--- src/rtl/xadc_drp_reader.sv ---
// Turns each XADC end-of-sequence event into two DRP reads (current, then
// voltage) and presents the pair as one sample on a valid/ready output.
module xadc_drp_reader #(
  parameter logic [6:0]  CURRENT_ADDR = 7'h14,
  parameter logic [6:0]  VOLTAGE_ADDR = 7'h1C,
  parameter int unsigned DRDY_TIMEOUT = 64
) (
  input  logic        dclk_in,
  input  logic        reset_in,
  input  logic        eos_in,
  output logic        den_out,
  output logic        dwe_out,
  output logic [15:0] di_out,
  output logic [6:0]  daddr_out,
  input  logic        drdy_in,
  input  logic [15:0] do_in,
  output logic        sample_valid_out,
  input  logic        sample_ready_in,
  output logic [11:0] current_sample_out,
  output logic [11:0] voltage_sample_out,
  output logic [15:0] overrun_count_out,
  output logic        timeout_out
);

  typedef enum logic [2:0] {
    IDLE,
    CUR_REQ,
    CUR_WAIT,
    VOLT_REQ,
    VOLT_WAIT,
    PUBLISH
  } state_t;

  // The last waiting cycle is still allowed to accept drdy_in.
  localparam logic [7:0] WAIT_LAST = 8'(DRDY_TIMEOUT - 1);

  state_t      state, next_state;
  logic [7:0]  wait_cnt;
  logic [11:0] cur_hold, volt_hold;
  logic        in_wait, wait_expired;
  logic        cur_capture, volt_capture, timeout_hit, publish;
  logic        eos_busy, overwrite;
  logic [16:0] overrun_sum;
  logic        unused_do_bits;

  assign dwe_out        = 1'b0;
  assign di_out         = '0;
  assign unused_do_bits = ^do_in[3:0];

  assign in_wait      = (state == CUR_WAIT) || (state == VOLT_WAIT);
  assign wait_expired = (wait_cnt == WAIT_LAST);

  // NOTE: sequential state uses non-blocking (<=) so every register samples
  // pre-edge values; blocking here would create order-dependent races.
  always_ff @(posedge dclk_in or negedge reset_in) begin
    if (!reset_in) state <= IDLE;
    else           state <= next_state;
  end

  // NOTE: a default assignment before the case keeps this purely
  // combinational; a path that leaves next_state unassigned infers a latch.
  always_comb begin
    next_state = state;
    unique case (state)
      IDLE:      if (eos_in) next_state = CUR_REQ;
      CUR_REQ:   next_state = CUR_WAIT;
      CUR_WAIT:  if (drdy_in) next_state = VOLT_REQ;
                 else if (wait_expired) next_state = IDLE;
      VOLT_REQ:  next_state = VOLT_WAIT;
      VOLT_WAIT: if (drdy_in) next_state = PUBLISH;
                 else if (wait_expired) next_state = IDLE;
      PUBLISH:   next_state = IDLE;
      default:   next_state = IDLE;
    endcase
  end

  always_comb begin
    den_out      = (state == CUR_REQ) || (state == VOLT_REQ);
    cur_capture  = (state == CUR_WAIT) && drdy_in;
    volt_capture = (state == VOLT_WAIT) && drdy_in;
    timeout_hit  = in_wait && !drdy_in && wait_expired;
    publish      = (state == PUBLISH);
  end

  // Two overrun sources can coincide: an eos during PUBLISH that also overwrites.
  assign eos_busy    = eos_in && (state != IDLE);
  assign overwrite   = publish && sample_valid_out && !sample_ready_in;
  assign overrun_sum = {1'b0, overrun_count_out} + 17'(eos_busy) + 17'(overwrite);

  // NOTE: the holding registers are reset along with everything else so a
  // reset mid-read can never leak a stale half-pair into a later publish.
  always_ff @(posedge dclk_in or negedge reset_in) begin
    if (!reset_in) begin
      wait_cnt           <= '0;
      daddr_out          <= '0;
      cur_hold           <= '0;
      volt_hold          <= '0;
      sample_valid_out   <= 1'b0;
      current_sample_out <= '0;
      voltage_sample_out <= '0;
      overrun_count_out  <= '0;
      timeout_out        <= 1'b0;
    end else begin
      wait_cnt <= in_wait ? wait_cnt + 8'd1 : 8'd0;

      if ((state == IDLE) && eos_in) daddr_out <= CURRENT_ADDR;
      else if (cur_capture)          daddr_out <= VOLTAGE_ADDR;

      if (cur_capture)  cur_hold  <= do_in[15:4];
      if (volt_capture) volt_hold <= do_in[15:4];

      if (publish) begin
        sample_valid_out   <= 1'b1;
        current_sample_out <= cur_hold;
        voltage_sample_out <= volt_hold;
      end else if (sample_ready_in) begin
        sample_valid_out <= 1'b0;
      end

      overrun_count_out <= overrun_sum[16] ? 16'hFFFF : overrun_sum[15:0];

      if (timeout_hit) timeout_out <= 1'b1;
    end
  end

endmodule

--- config.mk ---
export PLATFORM = ihp-sg13g2
export DESIGN_NAME = xadc_drp_reader
export DESIGN_NICKNAME = d
export VERILOG_FILES = /design/src/rtl/xadc_drp_reader.sv
export SDC_FILE = /design/constraint.sdc
export NUM_CORES = 1
export LEC_CHECK = 0
export ABC_CLOCK_PERIOD_IN_PS = 1700
export BUFFER_PORTS_ARGS = -buffer_cell sg13g2_buf_4
export CORE_MARGIN = 20
export CORE_UTILIZATION = 30
export CTS_BUF_LIST = sg13g2_buf_8
export CTS_CLUSTER_DIAMETER = 120
export DETAILED_ROUTE_END_ITERATION = 6
export HOLD_SLACK_MARGIN = 0.15
export PLACE_DENSITY_LB_ADDON = 0.05
export REMOVE_ABC_BUFFERS = 1
export SLEW_MARGIN = 30
export SYNTH_ARGS = -nofsm -noshare
export SYNTH_HDL_FRONTEND = slang
export SYNTH_SLANG_ARGS = --single-unit
--- constraint.sdc ---
create_clock -name dclk_in -period 1.7 [get_ports dclk_in]
set_input_delay 0.34 -clock dclk_in [delete_from_list [all_inputs] [get_ports dclk_in]]
set_output_delay 0.34 -clock dclk_in [all_outputs]
set_load 0.05 [all_outputs]
==> impl_results.md, run 1 <==
* Buffer count from post-CTS setup fixing at 0
* Synth Register Bits at 79
* Internal portion of total power at 4.98 mW
* Buffers from clock root to sink, at most at 2
* Count of final hold-check violations at 0
* Well-tap cell count at 0
* Root Buffer Master: sg13g2_buf_8
* Ant. Diodes at 0
* Warning count from the yosys run at 1
* Std-Cell Core Area at 20100 sq um
* Count of cell types in the netlist at 26
* Switching power at 1.74 mW
* Seq/Total Area, Yosys at 62.3%
* Setup_tns at 0 ns
* DR DRC count at 0
* Category of the worst setup path capture point: register
* Worst Setup Path Type: reg -> reg
* Final routed wire length divided by cell count at 30.0 microns
* Number of max-fanout violations in the final report at 1
* Vert. Die Dim at 184 microns
* Largest net degree at the start of global routing at 17
* Row count at 37
* Detailed Place HPWL at 8580 microns
* Clock sink total at 79
* Ranking of synthesized cells by instance count: 79 x sg13g2_dfrbpq_1, 57 x sg13g2_mux2_1, 28 x sg13g2_buf_1
* Clock skew after layout at 0.00223 ns
* Final setup vio count at 0
* Average size of a mapped cell at 22.5 sq um
* Placed insts at 354
* Crit start category: register
* Final Core Density at 37.9%
* Power per unit of standard cell area at 884 nW/um^2
* Worst hold path type: reg -> reg
* Outcome: complete, but fails checks
* Most frequent cell after synthesis: sg13g2_dfrbpq_1
* Combinational share of power at 27.0%
* Area overhead of the layout relative to synthesis at 22.4%
* Finished Layout Cells at 372
* Most area-hungry cell type in the Yosys netlist: sg13g2_dfrbpq_1
* Highest achievable clock rate at 737 MHz
* Arrival time of data at the critical path endpoint at 1.47 ns
* Proportion of layout cells with a drive suffix above 1 at 22.3%
* Global route overflow at 0
* Slew margin rel. at 90.4%
* Number of buffer cells added on primary ports at 62
* Final period demand of the worst path at 1.36 ns
* Number of placed I/O pins at 88
* Share of the synthesized area in the top cell type at 62.3%
* Final worst-path cycle share at 79.8%
* Number of max-capacitance violations reported at 0
* Count of hold-fix buffers inserted at cts at 0
* Antenna violation net count after detailed routing at 0
* Syn Inst Count at 276
* Detailed Route Iter0 Violations at 61
* Part of the total power dissipated in the clock network at 17.8%
* Worst hold-check slack at 0.286 ns
* Share of total power consumed by net switching at 25.9%
* Detailed-routing iteration count for the pre-antenna-repair pass at 4
* Number of buffers created by CTS at 17
* Fill cell total of the finished layout at 1243
* Clock transition at path regs at 0.03 ns
* Clock latency on the worst-skew pair at 0.22 ns
* Final WS setup at 0.343 ns
* Number of max-slew violations in the final report at 0
* Initial cell density of the core at 31.0%
* Required arrival time at the worst endpoint at 1.81 ns
* Count of nets after finishing at 394
* Die outline area at 33800 sq um
* Maximum fanout encountered on the critical timing path at 8
* Unrepaired setup endpoints after global routing: no
* Last weighted congestion value of the routability-driven placer at 0.531
* Initial antenna violation count at 0
* Vias per cell at 5.80
* Leakage power figure at 829 nW
* CTS H-Tree Depth at 4
* Horiz. Die Dim at 184 microns
* Number of gates given a new drive strength after cts at 0
* Total routing usage reported by global routing at 4.66%
* Maximum resistive drop on vdd at 7220 uV
* Violations in the final reports: fanout limit
* Part of the power in registers at 55.2%
* First-pass GRT wire length at 17000 microns
* Via count of the first global-routing pass at 2468
* Synth Cell Area at 6210 sq um
* TritonCTS clock tree: built
* Slew at the pin closest to its max-slew limit at 0.241 ns
* Ranking of synthesized cells by area: sg13g2_dfrbpq_1 62%, sg13g2_mux2_1 17%, sg13g2_buf_1 3.3%, sg13g2_nand2_1 1.9%, sg13g2_nor2_1 1.8%
* Commonest register cell after synthesis: sg13g2_dfrbpq_1
* Vias at 2157
* Final Routed Wirelength at 11200 microns
* Worst slack at placement at 0.305 ns
-- flip-flops by register name, summed over array words and instances (netlist names) --
signal	count
cur_hold	12
current_sample_out	12
daddr_out	2
overrun_count_out	16
sample_valid_out	1
state	3
timeout_out	1
volt_hold	12
voltage_sample_out	12
wait_cnt	8
-- worst paths after layout --
path	from	to	slack, ns	cells after the start
worst max register to register	state[2]	overrun_count_out[7]	0.34	7
worst min-delay path	timeout_out	timeout_out	0.29	1
max in group asynchronous	reset_in	volt_hold[10]	0.91	3
min in group asynchronous	reset_in	volt_hold[5]	0.46	2
worst min register to register	timeout_out	timeout_out	0.29	1
worst max-delay path	state[2]	overrun_count_out[7]	0.34	7
-- layout by cell type, fill, tap and decap left out, types with 3 or more instances in the layout --
cell and count:
sg13g2_a21o_1 3, sg13g2_a21oi_1 10, sg13g2_and3_1 3, sg13g2_and4_1 4
sg13g2_buf_1 26, sg13g2_buf_4 62, sg13g2_buf_8 17, sg13g2_dfrbpq_1 79
sg13g2_inv_1 5, sg13g2_mux2_1 57, sg13g2_nand2_1 16, sg13g2_nand2b_1 7
sg13g2_nand3_1 8, sg13g2_nand4_1 8, sg13g2_nor2_1 15, sg13g2_nor2b_1 5
sg13g2_nor3_1 5, sg13g2_o21ai_1 3, sg13g2_tielo 21, sg13g2_xnor2_1 5
sg13g2_xor2_1 5
-- layout make-up --
type / count / area, sq um / area share (%)
Sequential cell: 79 / 3870 / 50.9
Multi-Input combinational cell: 160 / 2050 / 26.9
Timing Repair Buffer: 90 / 1110 / 14.6
Clock buffer: 17 / 401 / 5.27
Tie cell: 21 / 152 / 2.00
Inverter: 4 / 21.8 / 0.286
Clock inverter: 1 / 5.44 / 0.0716
-- logic make-up after synthesis --
kind of cell | Yosys count | synth area share, %
xor gates and xnor gates | 10 | 2.34
muxes | 57 | 16.6
and+or+nand+nor | 75 | 11.0
DFF | 79 | 62.3
other | 1 | 0.117
buffers and inverters | 36 | 4.61
AOI/OAI and AO/OA | 18 | 2.98
-- critical path, stage by stage (launching register included) --
cell,delay [ns]
sg13g2_dfrbpq_1,0.18
sg13g2_buf_1,0.15
sg13g2_or3_1,0.14
sg13g2_nand3_1,0.17
sg13g2_a21oi_2,0.21
sg13g2_buf_1,0.18
sg13g2_and4_1,0.18
sg13g2_nor2_1,0.04
-- layer usage --
layer	wire, microns	vias up	global-route usage, %
Metal1	-	1179	-
Metal2	5200	970	9.88
Metal3	5860	8	8.84
Metal5	0	-	0
Metal4	90	0	0
-- through the flow --
stage / cell area (sq um) / power, mW
6_report: 7610 / 6.72
5_1_grt: 7610 / 7.03
4_1_cts: 7610 / 6.82
3_5_place_dp: 7200 / 5.60
3_3_place_gp: 7200 / 5.58
2_1_floorplan: 6090 / 4.89
-- power groups by stage --
stage / combinational [mW] / clock [mW] / sequential (mW)
after floorplan: 0.663 / 0 / 4.23
after global placement: 1.84 / 0 / 3.74
after detailed placement: 1.85 / 0 / 3.75
after CTS: 1.86 / 1.24 / 3.73
after global routing: 1.95 / 1.31 / 3.77
final: 1.82 / 1.20 / 3.71
Note: power is estimated with default switching activity, not from simulation.
==> run 2, diff against run 1 <==
--- a/config.mk
+++ b/config.mk
@@ -5,7 +5,8 @@
 export SDC_FILE = /design/constraint.sdc
 export NUM_CORES = 1
 export LEC_CHECK = 0
-export ABC_CLOCK_PERIOD_IN_PS = 1700
+export ABC_AREA = 1
+export ABC_CLOCK_PERIOD_IN_PS = 1300
 export BUFFER_PORTS_ARGS = -buffer_cell sg13g2_buf_4
 export CORE_MARGIN = 20
 export CORE_UTILIZATION = 30
==> constraint.sdc (replaced) <==
create_clock -name dclk_in -period 1.3 [get_ports dclk_in]
set_input_delay 0.26 -clock dclk_in [delete_from_list [all_inputs] [get_ports dclk_in]]
set_output_delay 0.26 -clock dclk_in [all_outputs]
set_load 0.05 [all_outputs]
==> run 2 against run 1 <==
  * Power grew 38%
  * Synthesized area shrank 2.9%
  * Clock skew grew 0.0020 ns
  * Clock-buffer cell count is the same
  * Synthesized cell count grew 15%
  * Via count grew 9.6%
  * Final cell count grew 26%
  * Critical path type unchanged
  * The run ends with fanout limit, setup timing unresolved
  * Sequential power grew 31%
  * Largest power group unchanged
  * Register-to-register slack lost 0.71 ns
  * Fmax shrank 18%
  * Flip-flop and latch count is the same
==> impl_results.md, run 2 <==
* Number of max-fanout violations in the final report at 1
* Count of final hold-check violations at 0
* Violations in the final reports: fanout limit, setup timing
* Metal3 track demand over resource in global routing at 8.25%
* Most area-hungry cell type in the Yosys netlist: sg13g2_dfrbpq_1
* Root Buffer Master: sg13g2_buf_8
* Count of hold-fix buffers inserted at cts at 0
* Number of buffer cells added on primary ports at 62
* Average size of a mapped cell at 19.0 sq um
* Antenna violation net count after detailed routing at 0
* Required arrival time at the worst endpoint at 1.41 ns
* Clock skew after layout at 0.00421 ns
* Maximum fanout encountered on the critical timing path at 8
* Part of the power in registers at 52.3%
* Most frequent cell after synthesis: sg13g2_dfrbpq_1
* Warning count from the yosys run at 1
* Internal portion of total power at 6.70 mW
* Final routed wire length divided by cell count at 24.5 microns
* Metal2 usage at 11.7%
* Horiz. Die Dim at 182 microns
* Fill cell total of the finished layout at 1180
* Share of total power consumed by net switching at 27.7%
* Clock transition at path regs at 0.03 ns
* Slew margin rel. at 89.8%
* Unrepaired setup endpoints after global routing: yes
* Via count of the first global-routing pass at 2722
* Seq/Total Area, Yosys at 64.2%
* Leakage power figure at 753 nW
* Ant. Diodes at 0
* Buffers from clock root to sink, at most at 2
* Number of max-capacitance violations reported at 0
* Std-Cell Core Area at 19300 sq um
* Cell area after placement at 7400 sq um
* Metal4 Track Usage GR at 0%
* Largest register FFs at 16
* Clock sink total at 79
* Ranking of synthesized cells by area: sg13g2_dfrbpq_1 64%, sg13g2_mux2_1 6.6%, sg13g2_nand2_1 4.6%, sg13g2_buf_1 3.5%, sg13g2_nor2_1 3.4%
* Setup_tns at -5.57 ns
* CTS H-Tree Depth at 4
* Delay of the slowest cell on the worst path at 0.18 ns
* Overall power at 9.27 mW
* Switching power at 2.57 mW
* Number of max-slew violations in the final report at 0
* Commonest register cell after synthesis: sg13g2_dfrbpq_1
* Part of the total power dissipated in the clock network at 17.0%
* TritonCTS clock tree: built
* Global routing's busiest layer: Metal2
* Die outline area at 33100 sq um
* Proportion of layout cells with a drive suffix above 1 at 28.0%
* Finished layout cell area at 8080 sq um
* Combinational share of power at 30.7%
* Arrival time of data at the critical path endpoint at 1.77 ns
* Final WS setup at -0.363 ns
* Synth Cell Area at 6030 sq um
* Worst Setup Path Type: reg -> reg
* Syn Inst Count at 317
* Ranking of synthesized cells by instance count: 79 x sg13g2_dfrbpq_1, 38 x sg13g2_nand2_1, 36 x sg13g2_inv_1
* Row count at 36
* Largest net degree at the start of global routing at 17
* FF+latch area at 3880 sq um
* Synth Register Bits at 79
* Initial antenna violation count at 0
* Final Routed Wirelength at 11400 microns
* Highest achievable clock rate at 601 MHz
* Global route overflow at 0
* Clock latency on the worst-skew pair at 0.23 ns
* Count of nets after finishing at 490
* Initial cell density of the core at 31.3%
* Critical path's slowest cell: sg13g2_dfrbpq_1
* Register with the highest flop count: overrun_count_out
* Number of placed I/O pins at 88
* Outcome: complete, but fails checks
* Power per unit of standard cell area at 1150 nW/um^2
* Vias at 2363
* Category of the worst setup path capture point: register
* Final worst-path cycle share at 128%
* First-pass GRT wire length at 18200 microns
* Detailed Place HPWL at 8680 microns
* Crit start category: register
* Final period demand of the worst path at 1.66 ns
* Maximum resistive drop on vdd at 22400 uV
* Most frequent cells in the layout: 76 x sg13g2_dfrbpq_1, 66 x sg13g2_buf_1, 64 x sg13g2_buf_4, 33 x sg13g2_inv_1, 24 x sg13g2_nor2_1
* Detailed Route Iter0 Violations at 79
* Well-tap cell count at 0
* Share of the synthesized area in the top cell type at 64.2%
* Vias per cell at 5.05
* Area occupied by multi-input gates at 1830 sq um
* Final setup vio count at 16
* Count of cell types in the netlist at 27
* Slew at the pin closest to its max-slew limit at 0.255 ns
* Number of buffers created by CTS at 17
* Total routing usage reported by global routing at 4.89%
* Most common library cell in the layout ignoring fill and taps: sg13g2_dfrbpq_1
* Cell-by-cell trace of the critical path: inv_2, nand2_2, nor2b_2, nand2_2, nor2_2, a21oi_2, nor3_2, nand4_1, nor3_2, nand3_1, nor4_2, nand4_1, buf_4, nand2_1
* Area overhead of the layout relative to synthesis at 33.9%
* DR DRC count at 0
* Detailed-routing iteration count for the pre-antenna-repair pass at 3
* Worst hold path type: in -> reg
* Last weighted congestion value of the routability-driven placer at 0.516
* Vert. Die Dim at 182 microns
## run 2: cell types whose count changed in the layout (fill, tap and decap cells not counted), moves of 5 or more
cell / previous run / this run
sg13g2_buf_1: 26 / 66
sg13g2_mux2_1: 57 / 22
sg13g2_inv_1: 5 / 33
sg13g2_nand2_2: 0 / 17
sg13g2_o21ai_1: 3 / 19
sg13g2_nor2_1: 15 / 24
sg13g2_buf_2: 2 / 9
sg13g2_a21oi_1: 10 / 16
sg13g2_nand2_1: 16 / 22
sg13g2_nand3_1: 8 / 2
sg13g2_nand4_1: 8 / 2
sg13g2_inv_2: 0 / 5
## run 2: worst paths after layout
check / from / to / slack (ns) / cells past startpoint
max: state[1] / overrun_count_out[5] / -0.36 / 14
min: do_in[12] / volt_hold[8] / 0.20 / 3
max reg2reg: state[1] / overrun_count_out[5] / -0.36 / 14
min reg2reg: volt_hold[0] / voltage_sample_out[0] / 0.29 / 2
max in group asynchronous: reset_in / voltage_sample_out[1] / 0.67 / 3
min in group asynchronous: reset_in / wait_cnt[2] / 0.26 / 1
## run 2: final cells by class
class / instances / area share, %
Sequential cell: 79 / 48.0
Multi-Input combinational cell: 170 / 22.6
Timing Repair Buffer: 143 / 19.9
Clock buffer: 17 / 4.97
Inverter: 37 / 2.61
Tie cell: 21 / 1.89
Clock inverter: 1 / 0.0674
## run 2: cell families after synthesis
family,count (synthesis),share of synthesized area [%]
xor gates and xnor gates,9,2.17
AOI/OAI and AO/OA,40,6.32
buffers and inverters,67,7.10
and+or+nand+nor,99,13.5
muxes,22,6.62
other,1,0.120
DFF,79,64.2
## run 2: layer usage
metal   wire, microns  part of all wire [%]
Metal5              0                     0
Metal4              0                     0
Metal3           5340                    47
Metal2           6110                    53
## run 2: power groups by stage
stage          clock network, mW  logic [mW]  registers, mW
2_1_floorplan                  0       0.901           5.65
3_3_place_gp                   0        2.80           4.89
3_5_place_dp                   0        2.81           4.89
4_1_cts                     1.62        2.85           4.87
5_1_grt                     1.71        3.08           4.95
6_report                    1.58        2.84           4.85
## run 2: worst max-delay path: cells and delay by family, from the launching register on
family                 cells  cell delay [ns]
AOI/OAI and AO/OA          1             0.04
DFF                        1             0.18
buffers and inverters      2             0.20
and+or+nand+nor           11             1.12
## run 2: stage by stage
stage	instances	setup WS [ns]	hold WS, ns	utilization, %
finish	468	-0.363	0.200	41.9
global placement	434	-0.427	0.281	38.4
CTS	468	-0.389	0.187	41.5
floorplan	307	-1.24	0.246	-
global route	468	-0.512	0.177	41.9
detailed placement	434	-0.490	0.279	38.4
## run 2: repair_timing
item / 4_1_cts / 5_1_grt
endpoints found under the hold margin: 0 / 0
resized for setup: 20 / 18
endpoints found under the setup margin: 36 / 39
setup buffers: 17 / 4
pin swaps: 8 / 10
==> run 3, diff against run 2 <==
==> constraint.sdc (replaced) <==
create_clock -name dclk_in -period 1.3 [get_ports dclk_in]
set_input_delay 0.13 -clock dclk_in [delete_from_list [all_inputs] [get_ports dclk_in]]
set_output_delay 0.13 -clock dclk_in [all_outputs]
set_load 0.05 [all_outputs]
==> run 3 against run 2 <==
  * Critical endpoint is now overrun_count_out[14]
  * Cell area grew 4.3%
  * Sequential power is essentially flat
  * The run still ends with fanout limit, setup timing unresolved
  * Largest cell class unchanged
  * Core utilization grew 1.8 points
  * Hold slack gained 0.017 ns
  * First-iteration DRC count shrank 1.3%
  * Sequential share of layout area shrank 2.0 points
==> impl_results.md, run 3 (synthesis results as in run 2) <==
* Worst slack at placement at -0.427 ns
* Switching power at 2.59 mW
* Power per unit of standard cell area at 1110 nW/um^2
* Required arrival time at the worst endpoint at 1.41 ns
* Root Buffer Master: sg13g2_buf_8
* Final setup vio count at 18
* Final WS setup at -0.323 ns
* Count of nets after finishing at 505
* Clock sink total at 79
* Vias at 2420
* Area overhead of the layout relative to synthesis at 39.6%
* Ant. Diodes at 0
* Number of max-capacitance violations reported at 0
* Std-Cell Core Area at 19300 sq um
* Die outline area at 33100 sq um
* Number of placed I/O pins at 88
* Internal portion of total power at 6.76 mW
* Via count of the first global-routing pass at 2839
* Clock latency on the worst-skew pair at 0.23 ns
* Number of buffers created by CTS at 17
* Number of max-slew violations in the final report at 0
* Largest register FFs at 16
* Worst Setup Path Type: reg -> reg
* Critical path's slowest cell: sg13g2_dfrbpq_2
* Metal3 track demand over resource in global routing at 9.05%
* Unrepaired setup endpoints after global routing: yes
* Detailed-routing iteration count for the pre-antenna-repair pass at 6
* Final Core Density at 43.7%
* Number of max-fanout violations in the final report at 1
* Combinational share of power at 31.2%
* CTS H-Tree Depth at 4
* Slew at the pin closest to its max-slew limit at 0.269 ns
* Total routing usage reported by global routing at 5.03%
* Global route overflow at 0
* Initial antenna violation count at 0
* Antenna violation net count after detailed routing at 0
* Maximum resistive drop on vdd at 33300 uV
* Metal2 usage at 11.3%
* Well-tap cell count at 0
* Part of the power in registers at 51.9%
* Worst hold path type: in -> reg
* Delay of the slowest cell on the worst path at 0.19 ns
* Share of total power consumed by net switching at 27.7%
* Highest achievable clock rate at 616 MHz
* Last weighted congestion value of the routability-driven placer at 0.513
* First-pass GRT wire length at 18700 microns
* Clock transition at path regs at 0.03 ns
* Row count at 36
* Most common library cell in the layout ignoring fill and taps: sg13g2_dfrbpq_1
* Leakage power figure at 740 nW
* Slew margin rel. at 89.3%
* Final Routed Wirelength at 11500 microns
* Buffers from clock root to sink, at most at 2
* Metal4 Track Usage GR at 0%
* Largest net degree at the start of global routing at 17
* Arrival time of data at the critical path endpoint at 1.73 ns
* Final worst-path cycle share at 125%
* Outcome: complete, but fails checks
* Violations in the final reports: fanout limit, setup timing
* Vert. Die Dim at 182 microns
* Final routed wire length divided by cell count at 23.9 microns
* Count of final hold-check violations at 0
* Crit start category: register
* Maximum fanout encountered on the critical timing path at 3
* Clock skew after layout at 0.00599 ns
* Detailed Place HPWL at 8620 microns
* Part of the total power dissipated in the clock network at 16.9%
* Category of the worst setup path capture point: register
* Number of buffer cells added on primary ports at 62
* TritonCTS clock tree: built
* Cell seen most often among critical-path stages: sg13g2_nor3_2
* Proportion of layout cells with a drive suffix above 1 at 30.0%
* Initial cell density of the core at 31.3%
* Detailed Route Iter0 Violations at 78
* Horiz. Die Dim at 182 microns
* Global routing's busiest layer: Metal2
* Register with the highest flop count: overrun_count_out
* DR DRC count at 0
* Most frequent cells in the layout: 75 x sg13g2_dfrbpq_1, 63 x sg13g2_buf_4, 57 x sg13g2_buf_1, 32 x sg13g2_inv_1, 25 x sg13g2_nor2_1
* Cell-by-cell trace of the critical path: inv_4, nand2_2, nor2b_2, nand2_2, nor2_2, a21oi_2, nor3_2, nand4_1, nor3_2, nand3_1, buf_2, nor3_2, nand3_1, nand2_1, nor2b_1
* Final period demand of the worst path at 1.62 ns
* Vias per cell at 5.01
==> run 3: changes by cell type in the layout (fill, tap and decap cells not counted), moves of 2 or more <==
cell,change
sg13g2_buf_1,-9
sg13g2_buf_2,+6
sg13g2_buf_8,+4
sg13g2_dlygate4sd3_1,+15
sg13g2_nand2_1,-2
sg13g2_nand2_2,+2
==> run 3: cell type report <==
type / instances / area (sq um)
fill: 1152 / 10800
multi-input combinational: 170 / 1840
sequential: 79 / 3880
inverter: 37 / 227
tie: 21 / 152
clock buffer: 17 / 401
timing repair buffer: 158 / 1920
clock inverter: 1 / 5.44
==> run 3: metrics by stage <==
stage	hold WS [ns]	TNS (ns)	total power, mW	instance area [sq um]	std cells
floorplan	0.227	-22.70	6.55	5950	307
global placement	0.278	-6.60	7.68	7370	434
detailed placement	0.281	-8.30	7.68	7370	434
CTS	0.161	-5.58	9.38	8180	477
global route	0.222	-9.80	9.84	8420	483
finish	0.217	-5.02	9.36	8420	483
==> run 3: power by group through the flow <==
stage / Clock (mW) / Sequential (mW) / Combinational (mW)
6_report: 1.58 / 4.86 / 2.92
3_3_place_gp: 0 / 4.88 / 2.79
2_1_floorplan: 0 / 5.65 / 0.901
5_1_grt: 1.72 / 4.95 / 3.17
4_1_cts: 1.62 / 4.87 / 2.89
3_5_place_dp: 0 / 4.89 / 2.79
==> run 3: final timing paths <==
path	from	end	slack (ns)	cells past startpoint
setup / recovery	state[1]	overrun_count_out[14]	-0.32	15
hold / removal	eos_in	daddr_out[2]	0.22	4
setup reg to reg	state[1]	overrun_count_out[14]	-0.32	15
hold reg to reg	volt_hold[0]	voltage_sample_out[0]	0.29	2
max in group asynchronous	reset_in	voltage_sample_out[1]	0.37	4
min in group asynchronous	reset_in	overrun_count_out[15]	0.49	2
==> run 3: timing repair <==
action,CTS,global route
hold buffers,14,1
gates resized for setup,23,32
setup endpoints to repair,35,44
setup buffers,15,6
pin swaps,6,6
hold endpoints to repair,26,1
gates cloned,0,0
==> run 3: layer usage <==
| layer | wire, microns | vias to the layer above |
|---|---|---|
| Metal5 | 7 | - |
| Metal4 | 26 | 3 |
| Metal3 | 5510 | 6 |
| Metal2 | 6010 | 1038 |
| Metal1 | - | 1373 |
==> run 3: critical path, delay by kind of cell (launching register included) <==
kind            cells  cell delay, ns
simple gates       12            1.14
flops               1            0.19
buf+inv             2            0.15
compound gates      1            0.04
